`config.mk`:
```
export PLATFORM = ihp-sg13g2
export DESIGN_NAME = nf_10g_link_ctrl
export DESIGN_NICKNAME = d
export VERILOG_FILES = /design/src/rtl/nf_10g_link_ctrl.sv
export SDC_FILE = /design/constraint.sdc
export NUM_CORES = 1
export LEC_CHECK = 0
export BUFFER_PORTS_ARGS = -buffer_cell sg13g2_buf_4
export CORE_AREA = 18 18 248 251
export CTS_CLUSTER_SIZE = 7
export DETAILED_ROUTE_END_ITERATION = 6
export DIE_AREA = 0 0 266 269
export PLACE_DENSITY = 0.7
export SETUP_SLACK_MARGIN = 0.02
export SKIP_CTS_REPAIR_TIMING = 1
export SYNTH_ARGS = -nofsm -noshare
export SYNTH_HDL_FRONTEND = slang
export SYNTH_SLANG_ARGS = --single-unit
```
`constraint.sdc`:
```
create_clock -name core_clk -period 4.6 [get_ports core_clk]
set_clock_uncertainty 0.05 [all_clocks]
set_input_delay 0.92 -clock core_clk [delete_from_list [all_inputs] [get_ports core_clk]]
set_output_delay 0.92 -clock core_clk [all_outputs]
set_load 0.02 [all_outputs]
```
`src/rtl/nf_10g_link_ctrl.sv`:
```
// nf_10g_link_ctrl
// Link bring-up and configuration controller for one 10G interface.
// It sequences the MAC and PCS/PMA resets, qualifies block lock before it
// declares the link up, and gates pipeline TX traffic. It counts link flaps
// and bring-up retries. It recovers on its own from lock loss, bring-up
// timeouts and SFP TX fault.
//
// Ports
//   core_clk, core_resetn        : clock, asynchronous active-low reset
//   cfg_enable                   : 0 holds the link in DISABLED
//   cfg_loopback                 : PMA loopback request
//   clear_stats                  : one-cycle pulse that zeroes both counters
//   pcspma_status[0]             : block lock (foreign domain, synchronised)
//   tx_resetdone, rx_resetdone   : transceiver reset done (synchronised)
//   tx_fault                     : SFP TX fault (synchronised)
//   mac_{tx,rx}_configuration_vector : bit0 reset, bit1 enable
//   pcs_pma_configuration_vector : bit0 loopback, bit15 PMA reset, bit111 PCS reset
//   link_up, tx_gate             : high only in UP
//   link_state                   : encoded state, one cycle behind the FSM
//   flap_count, retry_count      : saturating statistics counters
module nf_10g_link_ctrl #(
  parameter int C_DEBOUNCE_CYCLES = 1024,
  parameter int C_LOSS_TIMEOUT    = 65536,
  parameter int C_RESET_PULSE     = 16,
  parameter int C_CNT_WIDTH       = 32
) (
  input  logic                   core_clk,
  input  logic                   core_resetn,
  input  logic                   cfg_enable,
  input  logic                   cfg_loopback,
  input  logic                   clear_stats,
  input  logic [7:0]             pcspma_status,
  input  logic                   tx_resetdone,
  input  logic                   rx_resetdone,
  input  logic                   tx_fault,
  output logic [79:0]            mac_tx_configuration_vector,
  output logic [79:0]            mac_rx_configuration_vector,
  output logic [535:0]           pcs_pma_configuration_vector,
  output logic                   link_up,
  output logic                   tx_gate,
  output logic [2:0]             link_state,
  output logic [C_CNT_WIDTH-1:0] flap_count,
  output logic [C_CNT_WIDTH-1:0] retry_count
);

  typedef enum logic [2:0] {
    ST_DISABLED  = 3'd0,
    ST_RESET     = 3'd1,
    ST_WAIT_DONE = 3'd2,
    ST_WAIT_LOCK = 3'd3,
    ST_QUALIFY   = 3'd4,
    ST_UP        = 3'd5,
    ST_FAULT     = 3'd6
  } state_t;

  // Only one state uses the timeout, the reset pulse or a debounce at a time.
  // Every state change clears the counter, so one dwell counter serves all
  // three purposes.
  localparam int CW = $clog2(C_LOSS_TIMEOUT + C_DEBOUNCE_CYCLES + C_RESET_PULSE + 1);
  localparam logic [CW-1:0] RESET_LAST   = CW'(C_RESET_PULSE - 1);
  localparam logic [CW-1:0] TIMEOUT_LAST = CW'(C_LOSS_TIMEOUT - 1);
  localparam logic [CW-1:0] DEB_LAST     = CW'(C_DEBOUNCE_CYCLES - 1);
  localparam int N_SYNC = 4;

  // Reset is asserted asynchronously and released after two clean edges.
  logic [1:0] rst_sync_reg;
  logic       rst_n;

  always_ff @(posedge core_clk or negedge core_resetn) begin
    if (!core_resetn) rst_sync_reg <= 2'b00;
    else              rst_sync_reg <= {rst_sync_reg[0], 1'b1};
  end
  assign rst_n = rst_sync_reg[1];

  // Two-flop synchronisers for the foreign-domain status inputs.
  logic [N_SYNC-1:0] async_in;
  logic [N_SYNC-1:0] sync_vec;
  logic              unused_status;

  assign async_in      = {tx_fault, rx_resetdone, tx_resetdone, pcspma_status[0]};
  assign unused_status = ^pcspma_status[7:1];

  for (genvar gi = 0; gi < N_SYNC; gi++) begin : g_sync
    logic meta_reg;
    logic sync_reg;
    always_ff @(posedge core_clk or negedge rst_n) begin
      if (!rst_n) begin
        meta_reg <= 1'b0;
        sync_reg <= 1'b0;
      end else begin
        meta_reg <= async_in[gi];
        sync_reg <= meta_reg;
      end
    end
    assign sync_vec[gi] = sync_reg;
  end

  logic lock_s, done_s, fault_s;
  assign lock_s  = sync_vec[0];
  assign done_s  = sync_vec[1] & sync_vec[2];
  assign fault_s = sync_vec[3];

  state_t                 state_reg, state_next;
  logic [CW-1:0]          cnt_reg, cnt_next;
  logic                   flap_inc, retry_inc;
  logic [C_CNT_WIDTH-1:0] flap_reg, retry_reg;

  always_comb begin
    state_next = state_reg;
    cnt_next   = cnt_reg + CW'(1);
    flap_inc   = 1'b0;
    retry_inc  = 1'b0;
    if (!cfg_enable) begin
      state_next = ST_DISABLED;
    end else if (fault_s && state_reg != ST_DISABLED) begin
      state_next = ST_FAULT;
      flap_inc   = (state_reg == ST_UP);
    end else begin
      case (state_reg)
        ST_DISABLED:  state_next = ST_RESET;
        ST_RESET:     if (cnt_reg == RESET_LAST) state_next = ST_WAIT_DONE;
        ST_WAIT_DONE: begin
          if (done_s) begin
            state_next = ST_WAIT_LOCK;
          end else if (cnt_reg == TIMEOUT_LAST) begin
            state_next = ST_RESET;
            retry_inc  = 1'b1;
          end
        end
        ST_WAIT_LOCK: begin
          if (lock_s) begin
            state_next = ST_QUALIFY;
          end else if (cnt_reg == TIMEOUT_LAST) begin
            state_next = ST_RESET;
            retry_inc  = 1'b1;
          end
        end
        ST_QUALIFY: begin
          if (!lock_s)                   state_next = ST_WAIT_LOCK;
          else if (cnt_reg == DEB_LAST)  state_next = ST_UP;
        end
        ST_UP: begin
          if (!lock_s) begin
            state_next = ST_WAIT_LOCK;
            flap_inc   = 1'b1;
          end
        end
        // A fault still present holds FAULT through the priority branch
        // above, so this branch counts only fault-clear cycles.
        ST_FAULT:     if (cnt_reg == DEB_LAST) state_next = ST_RESET;
        default:      state_next = ST_DISABLED;
      endcase
    end
    // An active fault in FAULT keeps the state but restarts the clear debounce.
    if (state_next != state_reg || (state_reg == ST_FAULT && fault_s)) cnt_next = '0;
  end

  always_ff @(posedge core_clk or negedge rst_n) begin
    if (!rst_n) begin
      state_reg <= ST_DISABLED;
      cnt_reg   <= '0;
      flap_reg  <= '0;
      retry_reg <= '0;
    end else begin
      state_reg <= state_next;
      cnt_reg   <= cnt_next;
      if (clear_stats)                            flap_reg <= '0;
      else if (flap_inc && flap_reg != '1)        flap_reg <= flap_reg + 1'b1;
      if (clear_stats)                            retry_reg <= '0;
      else if (retry_inc && retry_reg != '1)      retry_reg <= retry_reg + 1'b1;
    end
  end

  // The outputs are registered from the registered state.
  logic       rst_out_reg, en_out_reg, loop_reg, up_reg;
  logic [2:0] state_out_reg;

  always_ff @(posedge core_clk or negedge rst_n) begin
    if (!rst_n) begin
      rst_out_reg   <= 1'b1;
      en_out_reg    <= 1'b0;
      loop_reg      <= 1'b0;
      up_reg        <= 1'b0;
      state_out_reg <= 3'd0;
    end else begin
      rst_out_reg   <= (state_reg == ST_DISABLED) || (state_reg == ST_RESET);
      en_out_reg    <= (state_reg == ST_WAIT_LOCK) || (state_reg == ST_QUALIFY) ||
                       (state_reg == ST_UP);
      loop_reg      <= cfg_loopback;
      up_reg        <= (state_reg == ST_UP);
      state_out_reg <= state_reg;
    end
  end

  assign mac_tx_configuration_vector  = {78'd0, en_out_reg, rst_out_reg};
  assign mac_rx_configuration_vector  = {78'd0, en_out_reg, rst_out_reg};
  assign pcs_pma_configuration_vector = {424'd0, rst_out_reg, 95'd0, rst_out_reg, 14'd0, loop_reg};
  assign link_up     = up_reg;
  assign tx_gate     = up_reg;
  assign link_state  = state_out_reg;
  assign flap_count  = flap_reg;
  assign retry_count = retry_reg;

endmodule
```
# After elaboration in Yosys (flattened, before gate mapping)
# Cells that the tools add are included.
dict set report word_totals {
  regBits 101
  output_inout_bits 765
}
dict set report op_classes {
  addsub 3
  eq_ne 12
  muxes 26
  bitwise_logic 1
  reduce_logical 12
}
# op n
set op_table {}
lappend op_table {{32-bit two-way mux} 4}
lappend op_table {{32-bit by 1-bit adder with 32-bit output, second input constant} 2}
lappend op_table {{32-bit inequality test, second input constant} 2}
lappend op_table {{3-bit two-way mux} 10}
lappend op_table {{3-bit case mux with 7 select lines} 1}
lappend op_table {{17-bit by 1-bit adder with 17-bit output, second input constant} 1}
lappend op_table {{17-bit by 10-bit equality test with 1-bit output, second input constant} 1}
lappend op_table {{17-bit by 16-bit equality test with 1-bit output, second input constant} 1}
lappend op_table {{17-bit by 4-bit equality test with 1-bit output, second input constant} 1}
lappend op_table {{17-bit two-way mux} 1}
lappend op_table {{3-bit equality test, second input constant} 3}
lappend op_table {{1-bit two-way mux} 9}
lappend op_table {{3-bit by 2-bit equality test with 1-bit output, second input constant} 2}
lappend op_table {{1-bit logical AND} 4}
lappend op_table {{1-bit logical OR} 4}
lappend op_table {{2-bit nonzero test} 2}
lappend op_table {{3-bit by 1-bit equality test with 1-bit output, second input constant} 1}
lappend op_table {{3-bit logical NOT} 1}
lappend op_table {{3-bit inequality test} 1}
lappend op_table {{3-bit nonzero test} 1}
lappend op_table {{1-bit case mux with 2 select lines} 1}
lappend op_table {{1-bit bitwise AND} 1}

# Logic depth before layout (Yosys ltp)
# Gate-level depths: netlist (run 1).
dict set report depth {
  word_depth 9
  mapped_depth 10
  mapped_depth_nobuf 6
}

# Worst setup path before layout (run 1)
# No wires, ideal clock.
dict set report synth_path {
  path_kind {input port to flip-flop}
  start {in cfg_enable}
  end {reg flap_reg[29], in the netlist flap_count[29]}
  setup_ps 125
  t_arrival_ps 1754
  required_ps 4425
  path_slack_ps 2671
  stages 5
  path_buffers 0
  cell_sequence {nand4_1 > nor4_2 > nand4_1 > mux2_1 > nor2b_1}
}
dict set report synth_between {
  elab_chain_cells 3
}
# element line
set synth_lines {}
lappend synth_lines {{start: declaration} 29} ;# input logic cfg_enable,
lappend synth_lines {{1-bit two-way mux} 113} ;# if (!cfg_enable) begin
lappend synth_lines {{1-bit logical AND} 168} ;# else if (flap_inc && flap_reg != '1) flap_reg <= flap_reg + 1'b1;
lappend synth_lines {{2-bit nonzero test (no line)} --}
lappend synth_lines {{end signal: assignment} 168}
lappend synth_lines {{end: declaration} 106} ;# logic [C_CNT_WIDTH-1:0] flap_reg, retry_reg;
# Every way passes these cells.
# A chain may end at the register's enable or synchronous reset.

# Final worst setup path (run 1)
dict set report layout_path {
  start {in cfg_enable}
  end {reg retry_reg[31], in the netlist retry_count[31]}
}
dict set report layout_between {
  elab_chain_cells 3
}
# element line
set layout_lines {}
lappend layout_lines {{1-bit two-way mux} 113}
lappend layout_lines {{1-bit logical AND} 170} ;# else if (retry_inc && retry_reg != '1) retry_reg <= retry_reg + 1'b1;
lappend layout_lines {{2-bit nonzero test (no line)} --}
lappend layout_lines {{end signal: assignment} 170}
lappend layout_lines {{end: declaration} 106}
# Every way passes these cells.

==> impl_metrics.yaml, run 1 <==
sta:
  setup-violations-final: 0
  fin_ws_ps: 2530
  maxClockFrequency_ghz: 0.483
  slew_viol_final: 0
  timing.final.hold_violations: 0
  final.setup.tns_ps: 0
  slew_headroom_pct: 82.7
  final_critical_path_share_of_the_clock_period_pct: 45.0
  rsz0062_at_grt: "no"
  tightest_slew_ps: 434
  pins_over_their_fanout_limit: 1
  post-route-min-period_ps: 2070
synth:
  synth_top_area_share_pct: 35.6
  synth_compound_area_share_pct: 2.52
  netlist-cell-type-count: 36
  synth_top_flop_cell: "dfrbpq_1"
  post_synthesis_cells: 1258
  synth-xor-area-share_pct: 6.72
  synth.cell_area_um2: 14700
  yosys-mux-area-fraction_pct: 0.247
  synth.cells.most_frequent: "buf_1, dfrbpq_1, nor2_1, xor2_1, nor3_1"
  yosys.area_share.simple_pct: 18.9
  synth_comb_area_leader: "buffers and inverters"
  fraction_of_the_yosys_area_taken_by_sequential_cells_pct: 33.7
  synth_seq_cells: 101
  synth_top_cells_by_area: "buf_1, dfrbpq_1, xor2_1, nor2_1, xnor2_1"
  synthDominantAreaCellType: "buf_1"
  yosys_warnings: 1
  postSynthAreaPerCell_um2: 11.7
  synth.most_common_cell: "buf_1"
placement:
  dp_slack_ps: 2270
  detailedPlacementHpwl_um: 32500
  number_of_port_buffers: 84
  gp_routability_congestion: 0.718
floorplan:
  dieHeight_um: 269
  overall_die_area_um2: 71600
  n_tap_cell: 0
  die_x_um: 266
  floorplan.core_area_um2: 52900
  initial_core_util_pct: 27.7
  io_pins: 781
  num_rows: 61
power_and_ir_drop:
  p_total_mw: 2.53
  max-vdd-ir-drop_mv: 3.39
  power_dissipated_by_switching_net_loads_mw: 0.675
  cellPowerDensity_nw_per_um2: 153
  power.share.switching_pct: 26.7
  pwr-share-comb_pct: 19.2
  sequentialPowerShare_pct: 49.7
  static-leakage-power_nw: 2350
  internal_power_mw: 1.85
  clock_power_share_pct: 31.2
min_path:
  holdCritPathClass: "flop to flop"
layout:
  finish.net_count: 1367
  antenna_cells: 0
  filler_cell_count: 3415
  area_growth_syn_to_fin_pct: 12.7
  drive_gt1_share_pct: 8.38
global_route:
  maximum_number_of_pins_on_one_net_before_global_route_repair: 17
  vias_in_the_first_global_route: 6032
  gr-total-overflow: 0
  wire_length_of_the_first_global_routing_pass_um: 50100
  grt_use_total_pct: 6.10
  grt_antenna_before_repair: 0
outcome:
  violations_in_the_final_reports: "max-fanout violations"
  run_status: "finished with violations"
routing:
  detail-route-antenna-nets: 0
  drcViolationCount: 0
  drt_first_iter_violations: 260
  wl_per_cell_um: 27.1
  wirelength_um: 36900
  drt-vias-per-instance: 4.09
  vias: 5557
  drt_first_pass_iters: 4
cts:
  clock_sinks: 101
  clk_pin_slew_worst_paths_ps: 30
  clock_tree.buffer_depth: 2
  cts_htree_levels: 4
  cts_buffer_count: 17
  clock_insertion_delay_at_the_later_pin_of_the_skew_report_ps: 300
  cts_tree: "done"
  clock_tree.root_cell: "buf_8"
setup_path:
  setup.worst_path.start_class: "input port"
  required_ps: 4730
  setup.worst_path.class: "input port to flop"
  crit_path_max_fanout: 8
  timing.critical_path.arrival_ps: 2200
  critPathCaptureType: "flop"
job:
  cap_viol_max_count: 0
## logic make-up (layout without fill, tap and decap cells)
family,Yosys count,count (layout)
buffers and inverters,756,170
AND/OR/NAND/NOR,290,290
flip-flops,101,101
XOR/XNOR,68,68
multiplexers,2,2
other,2,690
AO/OA/AOI/OAI,39,39
## power groups by stage
| stage | logic [mW] | clock network, mW | registers [mW] |
|---|---|---|---|
| floorplan | 0.483 | 0 | 1.27 |
| global placement | 0.439 | 0 | 1.27 |
| detailed placement | 0.439 | 0 | 1.27 |
| CTS | 0.440 | 0.800 | 1.26 |
| global route | 0.525 | 0.835 | 1.26 |
| finish | 0.485 | 0.788 | 1.26 |
## placed cells by master (no fill, tap or decap), drive strengths merged, types with 3 or more instances in the layout
cell type	n
nor2b	8
nor2	69
nor3	38
o21ai	23
nand3	28
or3	3
xor2	35
nor4	22
and3	6
and2	20
or2	7
inv	28
a21oi	12
tielo	689
nand4	31
a22oi	3
or4	3
and4	16
nand3b	4
dfrbpq	101
nand2b	6
nand2	29
xnor2	33
buf	142
## worst max-delay path, stage by stage
cell and delay [ps]:
buf_4 80, o21ai_1 120, or4_1 350, buf_1 190, nor4_2 280, nand3_1 140
a21oi_1 100
## area by class of cell
class / count / area (um^2) / share of cell area, %
clock buffer: 17 / 749 / 4.53
sequential: 101 / 4950 / 29.9
clock inverter: 11 / 59.9 / 0.362
tie: 690 / 5010 / 30.3
timing repair buffer: 125 / 1520 / 9.18
inverter: 17 / 92.5 / 0.559
multi-input combinational: 399 / 4170 / 25.2
## per-stage QoR
step                      instances  utilization, %  area (um^2)  hold WS [ps]
after floorplan                1946               -        19700           134
after global placement         1332            29.8        15700           136
after detailed placement       1332            29.8        15700           135
after CTS                      1360            31.3        16500           143
after global routing           1360            31.3        16500           149
final                          1360            31.3        16500           142
## path summary, 6_finish.rpt
kind                                      end               start  slack [ps]  cells after the start
setup / recovery              retry_count[31]          cfg_enable        2530                      7
hold / removal             g_sync[0].sync_reg  g_sync[0].meta_reg         140                      0
setup reg to reg              retry_count[31]          cnt_reg[0]        2570                      7
min in group asynchronous          cnt_reg[8]     rst_sync_reg[1]         400                      0
hold reg to reg            g_sync[0].sync_reg  g_sync[0].meta_reg         140                      0
max in group asynchronous     retry_count[21]     rst_sync_reg[1]        2890                      5
## per-layer routing
layer	wire (um)	track usage, %
Metal5	0	0
Metal4	568	0.243
Metal3	18300	11.0
Metal2	18000	13.4
Note: power is estimated with default switching activity, not from simulation.
==> run 2, diff against run 1 <==
clock period = 2.1 ns   (was 4.6 ns; I/O delays follow)
==> run 2 against run 1 <==
The flow still finishes with violations (max-fanout violations); combinational power rose by 120%; non-clock buffer count rose by 8; final area rose by 0.58%; final cell count rose by 0.88%; critical path depth did not move; via count fell by 0.34%; first-iteration DRC count rose by 25%; register-to-register slack got worse by 2300 ps; critical path type is now flop to flop; total power rose by 120%; wire length rose by 0.58%; sequential power rose by 120%.
==> impl_metrics.yaml, run 2 (synthesized netlist as in run 1, its figures left out) <==
placement:
  number_of_port_buffers: 84
  gp_routability_congestion: 0.720
  dp_slack_ps: 292
  detailedPlacementHpwl_um: 32800
  post-place-cells: 1340
  postPlaceCellArea_um2: 15800
outcome:
  run_status: "finished with violations"
  violations_in_the_final_reports: "max-fanout violations"
setup_path:
  timing.critical_path.cells: "and4_1 > nand4_1 > nor4_2 > buf_1 > nand4_1 > xor2_1 > nor2_1"
  setup.worst_path.start_class: "flop"
  crit_path_max_fanout: 6
  required_ps: 2230
  critPathCaptureType: "flop"
  slowest_stage_cell_cp: "nand4_1"
  timing.critical_path.arrival_ps: 1950
  critical-path-max-stage-delay_ps: 320
  setup.worst_path.class: "flop to flop"
  path_common_cell: "nand4_1"
power_and_ir_drop:
  cellPowerDensity_nw_per_um2: 335
  p_total_mw: 5.58
  max-vdd-ir-drop_mv: 7.30
  static-leakage-power_nw: 2340
global_route:
  wire_length_of_the_first_global_routing_pass_um: 50200
  vias_in_the_first_global_route: 6041
  grt_antenna_before_repair: 0
  maximum_number_of_pins_on_one_net_before_global_route_repair: 17
  grt_use_total_pct: 6.14
  gr-total-overflow: 0
routing:
  detail-route-antenna-nets: 0
  routedLengthmetal2_um: 17900
  wl_per_cell_um: 27.1
  metal3_wirelength_um: 18500
  drcViolationCount: 0
  drt_first_pass_iters: 4
  vias: 5538
  wirelength_um: 37100
  wl_metal4_um: 699
  drt_first_iter_violations: 324
  drt-vias-per-instance: 4.04
sta:
  maxClockFrequency_ghz: 0.549
  slew_headroom_pct: 87.5
  setup-violations-final: 0
  holdWs_ps: 143
  tightest_slew_ps: 314
  fin_ws_ps: 277
  post-route-min-period_ps: 1820
  final_critical_path_share_of_the_clock_period_pct: 86.8
  slew_viol_final: 0
  final.setup.tns_ps: 0
  timing.final.hold_violations: 0
  rsz0062_at_grt: "no"
  pins_over_their_fanout_limit: 1
layout:
  post-route-cell-area_um2: 16600
  mostFrequentLayoutCell: "tielo"
  area_growth_syn_to_fin_pct: 13.4
  layoutNonFillerInstCount: 1372
  mostFrequentLayoutCells: "tielo, dfrbpq_1, buf_4"
  antenna_cells: 0
  drive_gt1_share_pct: 8.45
  layout.core_utilization_pct: 31.5
  finish.net_count: 1375
floorplan:
  overall_die_area_um2: 71600
  die_x_um: 266
  n_tap_cell: 0
  dieHeight_um: 269
  initial_core_util_pct: 27.7
  floorplan.core_area_um2: 52900
  io_pins: 781
  num_rows: 61
cts:
  clock_tree.buffer_depth: 2
  cts_buffer_count: 17
  cts_htree_levels: 4
  clock_tree.root_cell: "buf_8"
  clock_insertion_delay_at_the_later_pin_of_the_skew_report_ps: 300
  cts_tree: "done"
  clock_sinks: 101
  clk_pin_slew_worst_paths_ps: 30
min_path:
  holdCritPathClass: "flop to flop"
job:
  cap_viol_max_count: 0
[run 2: cell count changes in the layout (fill, tap and decap cells not counted), sizes merged]
cell,before,now
buf,142,154
[run 2: power by group]
part / switching, mW / internal (mW)
Sequential: 0.0489 / 2.71
Clock: 0.577 / 1.18
Combinational: 0.870 / 0.194
Total: 1.50 / 4.08
[run 2: worst max-delay path, delay by kind of cell, from the launching register on]
kind | cells | cell delay, ps
buf+inv | 1 | 190
xor+xnor | 1 | 130
flops | 1 | 240
simple gates | 5 | 1110
[run 2: per-layer routing]
metal   part of all wire, %  up-vias  GRT usage, %
Metal1                    -     2928             -
Metal2                   48     2498          13.4
Metal4                  1.9        2         0.272
Metal3                   50      110          11.1
Metal5                0.035        -             0
[run 2: cell type report]
class / count / area [um^2]
fillers: 3401 / 36300
tie cells: 690 / 5010
flip-flops and latches: 101 / 4950
multi-input cells: 399 / 4170
repair buffers: 133 / 1580
clock buffers: 21 / 778
inverters: 17 / 92.5
clock inverters: 11 / 59.9
[run 2: path summary, 6_finish.rpt]
| check | startpoint | endpoint | slack [ps] | cells after the start |
|---|---|---|---|---|
| max in group asynchronous | rst_sync_reg[1] | link_up | 1050 | 3 |
| max | flap_count[9] | flap_count[25] | 280 | 7 |
| max reg2reg | flap_count[9] | flap_count[25] | 280 | 7 |
| min | rst_sync_reg[0] | rst_sync_reg[1] | 140 | 0 |
| min reg2reg | rst_sync_reg[0] | rst_sync_reg[1] | 140 | 0 |
| min in group asynchronous | core_resetn | rst_sync_reg[0] | 250 | 1 |
